==> config.mk <==
export PLATFORM = asap7
export DESIGN_NAME = byte_serializer
export DESIGN_NICKNAME = d
export VERILOG_FILES = /design/src/rtl/byte_serializer.sv
export SDC_FILE = /design/constraint.sdc
export NUM_CORES = 1
export LEC_CHECK = 0
export BUFFER_PORTS_ARGS = -buffer_cell BUFx2_ASAP7_75t_R
export CORE_MARGIN = 1
export CORE_UTILIZATION = 55
export CORNER = TC
export CTS_CLUSTER_DIAMETER = 15
export CTS_CLUSTER_SIZE = 8
export DETAILED_ROUTE_END_ITERATION = 10
export GPL_ROUTABILITY_DRIVEN = 1
export MAX_ROUTING_LAYER = M5
export PLACE_DENSITY = 0.78
export SKIP_CTS_REPAIR_TIMING = 1
export SYNTH_ARGS = -nofsm -noshare
export SYNTH_HDL_FRONTEND = slang
export SYNTH_SLANG_ARGS = --single-unit
==> constraint.sdc <==
# times in ps, capacitances in fF
create_clock -name clk -period 520 [get_ports clk]
set_clock_uncertainty 20 [all_clocks]
set_input_delay 104 -clock clk [delete_from_list [all_inputs] [get_ports clk]]
set_output_delay 104 -clock clk [all_outputs]
set_load 0.5 [all_outputs]
==> src/rtl/byte_serializer.sv <==
// rtl/byte_serializer.sv - parallel word to bit-serial shifter with valid/ready on both sides
module byte_serializer #(
  parameter int WIDTH     = 8,
  parameter bit MSB_FIRST = 1'b1
) (
  input  logic             clk,
  input  logic             rst_n,
  input  logic [WIDTH-1:0] in_data,
  input  logic             in_valid,
  output logic             in_ready,
  output logic             ser_out,
  output logic             ser_valid,
  input  logic             ser_ready,
  output logic             ser_last,
  output logic             busy,
  output logic             word_done
);

  localparam int CNT_W = $clog2(WIDTH);
  localparam logic [CNT_W-1:0] LAST_CNT = CNT_W'(WIDTH - 1);

  typedef enum logic {ST_IDLE, ST_SHIFT} state_e;

  state_e           state_q, state_d;
  logic [WIDTH-1:0] shreg_q, shreg_d;
  logic [CNT_W-1:0] cnt_q, cnt_d;
  logic             word_done_q, word_done_d;
  logic             shifting;
  logic             xfer;
  logic             load;

  assign shifting  = (state_q == ST_SHIFT);
  assign ser_valid = shifting;
  assign ser_out   = shifting & (MSB_FIRST ? shreg_q[WIDTH-1] : shreg_q[0]);
  assign ser_last  = shifting && (cnt_q == LAST_CNT);
  // Accepting on the last-bit transfer lets back-to-back words run without a bubble.
  assign in_ready  = !shifting || (ser_last && ser_ready);
  assign busy      = shifting;
  assign word_done = word_done_q;

  assign xfer = ser_valid && ser_ready;
  assign load = in_valid && in_ready;

  always_comb begin
    state_d     = state_q;
    shreg_d     = shreg_q;
    cnt_d       = cnt_q;
    word_done_d = xfer && ser_last;
    if (load) begin
      shreg_d = in_data;
      cnt_d   = '0;
      state_d = ST_SHIFT;
    end else if (xfer) begin
      shreg_d = MSB_FIRST ? {shreg_q[WIDTH-2:0], 1'b0} : {1'b0, shreg_q[WIDTH-1:1]};
      cnt_d   = cnt_q + CNT_W'(1);
      if (ser_last) begin
        state_d = ST_IDLE;
      end
    end
  end

  always_ff @(posedge clk) begin
    if (!rst_n) begin
      state_q     <= ST_IDLE;
      shreg_q     <= '0;
      cnt_q       <= '0;
      word_done_q <= 1'b0;
    end else begin
      state_q     <= state_d;
      shreg_q     <= shreg_d;
      cnt_q       <= cnt_d;
      word_done_q <= word_done_d;
    end
  end

endmodule

# ---- Word level (Yosys, flattened, before mapping)
# Index checks and enable logic that the tools add are counted.
dict set report word_totals {
  ff_bits 13
  inputBits 12
  out_inout_bits 6
  elab_cells 24
}
dict set report classes {
  n_addsub 1
  n_eq_ne 1
  n_mux 5
  bitwise 2
  reduce_logical 11
}
# operator count
set ops {}
lappend ops {{2-to-1 mux 8 bit} 2}
lappend ops {{logical AND 1 bit} 5}
lappend ops {{nonzero test 2 bit} 2}
lappend ops {{adder 3 x 1 -> 3 bit (second input constant)} 1}
lappend ops {{equality test 3 bit (second input constant)} 1}
lappend ops {{2-to-1 mux 1 bit} 3}
lappend ops {{AND reduction 2 bit} 1}
lappend ops {{OR reduction 2 bit} 1}
lappend ops {{bitwise AND 1 bit} 1}
lappend ops {{zero test 1 bit} 1}
lappend ops {{logical OR 1 bit} 1}
lappend ops {{inverter 1 bit} 1}

# ---- Longest topological paths before layout
# Gate-level depths: netlist of the first run.
dict set report depth {
  word_depth 7
  ltp_mapped 5
  ltp_nobuf 4
}

# ---- Worst setup path before layout of the first run
# No wires, ideal clock.
dict set report synth_timing {
  path_kind {input -> output}
  start {input ser_ready}
  end {output in_ready}
  t_arrival_ps 167.5
  t_required_ps 396.0
  path_slack_ps 228.5
  stages 3
  path_buffers 2
  path_cell_list {BUFx4f -> AO21x1 -> BUFx6f}
}
dict set report synth_between {
  elab_chain_len 2
}
# element line
set synth_lines {}
lappend synth_lines {{start, declared} 13} ;# input logic ser_ready,
lappend synth_lines {{logical AND 1 bit} 37} ;# assign in_ready = !shifting || (ser_last && ser_ready);
lappend synth_lines {{logical OR 1 bit} 37}
lappend synth_lines {{end, declared} 10} ;# output logic in_ready,
# Every way passes these cells.

# ---- Worst setup path in the final report of the first run
dict set report layout_timing {
  start {register cnt_q[0]}
  end {output in_ready}
}
dict set report layout_between {
  elab_chain_len 4
}
# element line
set layout_lines {}
lappend layout_lines {{start, declared} 26} ;# logic [CNT_W-1:0] cnt_q, cnt_d;
lappend layout_lines {{start signal, assigned} 71} ;# cnt_q <= cnt_d;
lappend layout_lines {{equality test 3 bit} 35} ;# assign ser_last = shifting && (cnt_q == LAST_CNT);
lappend layout_lines {{logical AND 1 bit} 35}
lappend layout_lines {{logical AND 1 bit} 37}
lappend layout_lines {{logical OR 1 bit} 37}
# Every way passes these cells.

==> results of run 1 <==
==> sequential cells by signal (all words and copies together) (netlist names) <==
| register | cells |
|---|---|
| busy | 1 |
| shreg_q | 8 |
| word_done | 1 |
| cnt_q | 3 |
==> how the worst min path moves through the flow <==
stage                     from         end
floorplan           shreg_q[3]  shreg_q[4]
global placement    shreg_q[2]  shreg_q[3]
detailed placement  shreg_q[1]  shreg_q[2]
CTS                 shreg_q[0]  shreg_q[1]
global route        shreg_q[1]  shreg_q[2]
finish              shreg_q[0]  shreg_q[1]
==> worst max-delay path, delay by kind of cell, from the launching register on <==
kind | cells | cell delay [ps]
and+or+nand+nor | 1 | 34
AOI/OAI and AO/OA | 1 | 40
DFF | 1 | 77
buffers and inverters | 1 | 26
==> cells in the final DEF, fill, tap and decap left out <==
cell	instances
BUFx2	21
DFFHQNx1	13
INVx1	11
AND3x1	9
OAI21x1	8
AO221x1	7
AOI21x1	7
OA21x2	2
NAND2x2	2
AND4x2	2
NOR3x2	1
AND2x2	1
AO21x1	1
NOR2x1	1
INVx2	1
AOI211x1	1
OR4x1	1
XOR2x2	1
AO32x1	1
AND2x4	1
OR3x1	1
NAND2x1	1
==> cells by family after synthesis <==
| family | synth area share |
|---|---|
| buf+inv | 0.1153 |
| simple gates | 0.2049 |
| flops | 0.3528 |
| compound gates | 0.3121 |
| xor+xnor | 0.01493 |
==> area by class of cell <==
class	count	area (um2)	area share
inverters	12	0.5395	0.04312
well taps	32	0.9331	0.07459
repair buffers	17	1.239	0.09907
clock buffers	4	0.2916	0.02331
flip-flops and latches	13	3.791	0.3030
multi-input cells	48	5.715	0.4569
==> power by group through the flow <==
stage               Sequential [uW]  Combinational, uW  Clock (uW)
floorplan                      34.3               10.4           0
global placement               35.0               11.7           0
detailed placement             35.0               11.9           0
CTS                            33.8               11.9        17.4
global route                   33.9               12.5        18.2
finish                         33.7               11.9        17.2
==> layer usage <==
metal / GRT usage / vias to the layer above / share of wire
M1: - / 308 / -
M2: 0.1309 / 383 / 0.42
M3: 0.1042 / 37 / 0.46
M4: 0.01616 / 12 / 0.058
M5: 0.02692 / 0 / 0.052
M6: - / 0 / 0
M7: - / - / 0
==> stage by stage <==
stage	total power, uW	cell area [um2]	cells	hold slack (ps)	util
2_1_floorplan	44.73	10.75	79	30.66	-
3_3_place_gp	46.70	12.22	122	31.95	0.6466
3_5_place_dp	46.87	12.22	122	32.64	0.6466
4_1_cts	63.07	12.51	126	32.13	0.6620
5_1_grt	64.59	12.51	126	33.17	0.6620
6_report	62.82	12.51	126	30.81	0.6620
==> impl_metrics.toml, run 1 <==
[route]
initialDrtViolationCount = 20
routed_wire_length_on_m3_um = 79
wirelength_m2_um = 73
wl_m4_um = 10
drt_first_pass_iters = 2
number_of_antenna_violating_nets_in_the_routed_design = 0
detail_route.wl_per_cell_um = 1.365
route.detailed.drc = 0
finalWirelength_um = 172
dr_total_vias = 740
via_per_instance_ratio = 5.873

[synth]
yosys.cell_types.count = 24
synthTopCellsByArea = "DFFHQNx1 35%, AO221x1 9.5%, OAI21x1 8.7%"
mappedNetlistNets = 91
syn_area_per_cell_um2 = 0.1360
synthesis.instances = 79
synth_area_um2 = 10.75
ys_ff_latch = 13
netlist_top_cells_count = "13 x DFFHQNx1, 11 x INVx1, 9 x AND3x1, 8 x OAI21x1"
async_flop_share = 0
yosys.area.top_type = "DFFHQNx1"
synth.yosys.seq_area_share = 0.3528
synthFlopType = "DFFHQNx1"
synth_top_area_share = 0.3528
yosysWarnings = 1
post-synth-top-count-cell = "DFFHQNx1"

[sta]
timing.max_slew.rel_slack = 0.6362
tightestPinTransition_ps = 116.4
final.period_utilization = 0.6627
fmaxAchievable_mhz = 2902
hold_violations = 0
post-route-worst-setup-slack_ps = 175.4
totalNegativeSetupSlack_ps = 0
finalWorstPathRequiredPeriod_ps = 344.6
slew_violations = 0
setup_repair_after_global_routing_missed_its_margin = "no"
setup_viol = 0

[critical_path]
endpoint_of_the_worst_register_to_register_path = "shreg_q[0]"
cp_launch_type = "flip-flop"
worst_path_max_delay_cell = "DFFHQNx1"
timing.critical_path.arrival_ps = 221
timing.rr.start = "busy"
slowest_delay_ps = 77
timing_worst_setup_path_type = "reg2out"
worstSetupStartpoint = "cnt_q[0]"
critPathMaxFanout = 10
cell_chain_of_the_critical_path = "NOR3x2 > AO21x1 > BUFx2"
ff2ff_setup_slack_ps = 261
cp-end-kind = "output pin"
r2r.worst_path.cells = 4
worst_ep_required_time_ps = 396
end_of_the_critical_path = "in_ready"

[clock_network]
clock_latency_of_the_later_clocked_register_in_the_worst_skew_pair_ps = 41
clock_sink_count = 13
tritoncts.num_buffers = 3
clock-root-buffer = "BUFx2"
tritoncts_clock_tree = "done"
htreeDepth = 1
clkSlewWorstSetupHoldPaths_ps = 24
number_of_buffers_on_the_longest_clock_path = 2

[die]
die_height_um = 6.420
die_span_in_x_um = 6.420
io_pins = 18
row_count = 16
dieArea_um2 = 41.22
start_util = 0.5686
design.core.area_um2 = 18.90

[final_layout]
finalNetCount = 107
num_antenna_cells = 0
fillCellCount = 105
drive_above_1_share = 0.3404
syn_to_final_growth_pct = 16.42

[grt]
grt_pass1_wl_um = 304
grt.overflow.total = 0
gr-usage-all-layers = 0.07376
grt_pass1_vias = 735
grt_max_degree = 14

[power]
combPwrFrac = 0.189
netSwitchingFraction = 0.2827
ir_drop_mv = 1.571
clock_power_share = 0.274
power_density_nw_per_um2 = 5022
net-switching-power_uw = 17.76
power.internal_uw = 45.06
p_leak_uw = 0.008900
power.share.sequential = 0.537

[status]
outcome = "complete, no violations"

[hold_path]
holdPathStages = 1
worst_hold_path_type = "reg2reg"

[placement]
pre_cts_slack_ps = 198.2
buffers_added_on_ports = 17
detailedPlacementHpwl_um = 134.1
place.gp.congestion = 0.5088

[job]
cap_viol_max_count = 0
Power figures use the tool's default switching activity.
==> inputs of run 2 (changes only) <==
--- a/config.mk
+++ b/config.mk
@@ -7,14 +7,14 @@
 export LEC_CHECK = 0
 export BUFFER_PORTS_ARGS = -buffer_cell BUFx2_ASAP7_75t_R
 export CORE_MARGIN = 1
-export CORE_UTILIZATION = 55
+export CORE_UTILIZATION = 48
 export CORNER = TC
 export CTS_CLUSTER_DIAMETER = 15
 export CTS_CLUSTER_SIZE = 8
 export DETAILED_ROUTE_END_ITERATION = 10
 export GPL_ROUTABILITY_DRIVEN = 1
 export MAX_ROUTING_LAYER = M5
-export PLACE_DENSITY = 0.78
+export PLACE_DENSITY = 0.72
 export SKIP_CTS_REPAIR_TIMING = 1
 export SYNTH_ARGS = -nofsm -noshare
 export SYNTH_HDL_FRONTEND = slang
==> constraint.sdc (replaced) <==
# times in ps, capacitances in fF
create_clock -name clk -period 310 [get_ports clk]
set_clock_uncertainty 20 [all_clocks]
set_input_delay 62 -clock clk [delete_from_list [all_inputs] [get_ports clk]]
set_output_delay 62 -clock clk [all_outputs]
set_load 0.5 [all_outputs]
==> impl_metrics.toml, run 2 (synthesis results as in run 1) <==
[status]
outcome = "complete, no violations"

[sta]
setup_viol = 0
slew_violations = 0
fmaxAchievable_mhz = 3343
hold_violations = 0
setup_repair_after_global_routing_missed_its_margin = "no"
final.period_utilization = 0.9649
finalWorstPathRequiredPeriod_ps = 299.1
timing.max_slew.rel_slack = 0.6293
totalNegativeSetupSlack_ps = 0
tightestPinTransition_ps = 118.6
hold_slack_ps = 29.31

[critical_path]
timing.critical_path.max_delay_family = "flip-flops"
cell_chain_of_the_critical_path = "NOR3x2 > AO21x1 > BUFx2"
worst_path_max_delay_cell = "DFFHQNx2"
critPathMaxFanout = 10
cp_launch_type = "flip-flop"
worst_ep_required_time_ps = 228
worstPathBufferInverterCount = 1
timing_worst_setup_path_type = "reg2out"
timing.critical_path.arrival_ps = 217
slowest_delay_ps = 77
cp-end-kind = "output pin"

[grt]
grt.overflow.total = 0
grt_pass1_wl_um = 302
grt_pass1_vias = 747
gr-usage-all-layers = 0.07014
grt_max_degree = 14

[final_layout]
syn_to_final_growth_pct = 17.10
final_common_cell = "BUFx2"
finalNetCount = 107
regMostFlops = "shreg_q"
num_antenna_cells = 0
drive_above_1_share = 0.3511
largest_register_ffs = 8
most-common-layout-cells = "21 x BUFx2, 12 x DFFHQNx1, 11 x INVx1, 9 x AND3x1, 8 x OAI21x1"
finish.cell_count_without_fillers = 128
largest_regs = "shreg_q (8), cnt_q (3)"

[clock_network]
clkSlewWorstSetupHoldPaths_ps = 25
clock-root-buffer = "BUFx2"
clock_sink_count = 13
clock_latency_of_the_later_clocked_register_in_the_worst_skew_pair_ps = 42
tritoncts_clock_tree = "done"
tritoncts.num_buffers = 3
htreeDepth = 1
number_of_buffers_on_the_longest_clock_path = 2

[die]
io_pins = 18
dieArea_um2 = 45.31
die_height_um = 6.731
start_util = 0.4983
die_span_in_x_um = 6.731
row_count = 17
design.core.area_um2 = 21.56

[power]
p_leak_uw = 0.008953
total_power_uw = 105.8
ir_drop_mv = 3.691
power_density_nw_per_um2 = 8407

[route]
route.detailed.drc = 0
finalWirelength_um = 175
initialDrtViolationCount = 23
dr_total_vias = 750
via_per_instance_ratio = 5.859
detail_route.wl_per_cell_um = 1.367
routed_wire_length_on_m3_um = 77
wl_m4_um = 15
drt_first_pass_iters = 4
number_of_antenna_violating_nets_in_the_routed_design = 0
wirelength_m2_um = 70

[placement]
place.gp.congestion = 0.4946
detailedPlacementHpwl_um = 137
numPlacedInstances = 124
buffers_added_on_ports = 17

[job]
cap_viol_max_count = 0

[hold_path]
worst_hold_path_type = "in2reg"
-- run 2: metal layers --
metal	part of all wire	GRT usage	vias to the layer above
M7	0	-	-
M6	0	-	0
M5	0.063	0.03085	0
M4	0.086	0.01944	13
M3	0.44	0.08938	47
M2	0.40	0.1271	382
M1	-	-	308
-- run 2: cell type report --
| type | count | area [um2] |
|---|---|---|
| Tap cell | 34 | 0.9914 |
| Sequential cell | 13 | 3.805 |
| Clock buffer | 4 | 0.2916 |
| Fill cell | 112 | 8.981 |
| Inverter | 12 | 0.5395 |
| Multi-Input combinational cell | 48 | 5.715 |
| Timing Repair Buffer | 17 | 1.239 |
-- run 2: path summary, 6_finish.rpt --
check,from,to,slack (ps),cells after the start
worst min register to register,shreg_q[6],shreg_q[7],30,1
worst min-delay path,ser_ready,word_done,29,2
worst max-delay path,cnt_q[0],in_ready,11,3
worst max register to register,busy,shreg_q[0],54,4
-- run 2: power breakdown --
group | leakage, uW | internal [uW] | switching (uW) | total [uW]
Sequential | 0.00297 | 53.4 | 3.30 | 56.7
Clock | 0.000273 | 13.1 | 16.2 | 29.3
Combinational | 0.00571 | 9.10 | 10.7 | 19.8
-- run 2: stage by stage --
| step | utilization | setup WS [ps] | area [um2] |
|---|---|---|---|
| after floorplan | - | 73.95 | 10.75 |
| after global placement | 0.5693 | 51.78 | 12.28 |
| after detailed placement | 0.5693 | 48.54 | 12.28 |
| after CTS | 0.5828 | 4.565 | 12.57 |
| after global routing | 0.5835 | 1.003 | 12.58 |
| final | 0.5835 | 10.89 | 12.58 |
==> inputs of run 3 (changes only) <==
--- a/config.mk
+++ b/config.mk
@@ -6,6 +6,7 @@
 export NUM_CORES = 1
 export LEC_CHECK = 0
 export BUFFER_PORTS_ARGS = -buffer_cell BUFx2_ASAP7_75t_R
+export CORE_ASPECT_RATIO = 0.8
 export CORE_MARGIN = 1
 export CORE_UTILIZATION = 48
 export CORNER = TC
==> impl_metrics.toml, run 3 (synthesis results as in run 1) <==
[status]
outcome = "complete, no violations"

[critical_path]
timing.critical_path.arrival_ps = 218
critPathMaxFanout = 10
cp-end-kind = "output pin"
timing_worst_setup_path_type = "reg2out"
cp_launch_type = "flip-flop"
worst_ep_required_time_ps = 228

[final_layout]
syn_to_final_growth_pct = 16.83
finish.cell_count_without_fillers = 125
final_common_cell = "BUFx2"
drive_above_1_share = 0.3579
finalNetCount = 108
largest_register_ffs = 8
largest_regs = "shreg_q (8), cnt_q (3)"
fin_area_um2 = 12.55
num_antenna_cells = 0
most-common-layout-cells = "21 x BUFx2, 12 x DFFHQNx1, 11 x INVx1, 9 x AND3x1, 8 x OAI21x1"
regMostFlops = "shreg_q"

[route]
via_per_instance_ratio = 6.296
drt_first_pass_iters = 2
routed_wire_length_on_m3_um = 74
initialDrtViolationCount = 12
dr_total_vias = 787
route.detailed.drc = 0
finalWirelength_um = 176
wl_m4_um = 17
detail_route.wl_per_cell_um = 1.408
wirelength_m2_um = 74
number_of_antenna_violating_nets_in_the_routed_design = 0

[die]
io_pins = 18
start_util = 0.5065
die_span_in_x_um = 7.289
row_count = 15
design.core.area_um2 = 21.21
die_height_um = 6.231
dieArea_um2 = 45.42

[sta]
final.period_utilization = 0.9664
slew_violations = 0
totalNegativeSetupSlack_ps = 0
hold_violations = 0
finalWorstPathRequiredPeriod_ps = 299.6
setup_viol = 0
fmaxAchievable_mhz = 3338
setup_repair_after_global_routing_missed_its_margin = "no"
timing.max_slew.rel_slack = 0.6224
tightestPinTransition_ps = 120.8

[clock_network]
clock_sink_count = 13
htreeDepth = 1
clkSlewWorstSetupHoldPaths_ps = 24
number_of_buffers_on_the_longest_clock_path = 2
clock_latency_of_the_later_clocked_register_in_the_worst_skew_pair_ps = 42
tritoncts_clock_tree = "done"
tritoncts.num_buffers = 3
clock-root-buffer = "BUFx2"

[grt]
grt_pass1_vias = 745
grt_max_degree = 14
grt_pass1_wl_um = 304
grt.overflow.total = 0
gr-usage-all-layers = 0.07042

[placement]
place.gp.congestion = 0.5066
detailedPlacementHpwl_um = 136.6
placement.cell_area_um2 = 12.25
buffers_added_on_ports = 17
numPlacedInstances = 121

[hold_path]
worst_hold_path_type = "reg2reg"

[power]
ir_drop_mv = 3.305
total_power_uw = 106.0
p_leak_uw = 0.009055
power_density_nw_per_um2 = 8442

[job]
cap_viol_max_count = 0
[run 3: path summary, 6_finish.rpt]
| check | from | endpoint | slack, ps | cells after the start |
|---|---|---|---|---|
| worst min register to register | shreg_q[3] | shreg_q[4] | 29 | 1 |
| worst max-delay path | cnt_q[0] | in_ready | 10 | 3 |
| worst min-delay path | shreg_q[3] | shreg_q[4] | 29 | 1 |
| worst max register to register | busy | shreg_q[0] | 48 | 4 |
[run 3: through the flow]
step	setup slack (ps)	hold slack (ps)	utilization
global route	3.375	29.65	0.5918
floorplan	73.95	30.66	-
detailed placement	50.17	32.39	0.5773
global placement	51.78	31.85	0.5773
finish	10.43	28.69	0.5918
CTS	4.749	29.27	0.5911
[run 3: worst max-delay path: stages, from the launching register on]
cell and delay, ps:
DFFHQNx2 77, NOR3x2 31, AO21x1 40, BUFx2 26
[run 3: per-layer routing]
| metal | part of all wire | GRT usage |
|---|---|---|
| M4 | 0.097 | 0.03217 |
| M7 | 0 | - |
| M5 | 0.051 | 0.02028 |
| M6 | 0 | - |
| M2 | 0.42 | 0.1228 |
| M3 | 0.42 | 0.09187 |
[run 3: power breakdown]
group	internal [uW]	switching, uW	leakage, uW
Clock	13.1	16.1	0.000273
Combinational	9.35	10.7	0.00581
Sequential	53.4	3.26	0.00297
Total	75.8	30.1	0.00905
[run 3: cell type report]
cell class                 count  area (um2)
clock buffer                   4      0.2916
multi-input combinational     48       5.715
sequential                    13       3.805
tap                           30      0.8748
timing repair buffer          18       1.327
inverter                      12      0.5395
fill                         122       8.661
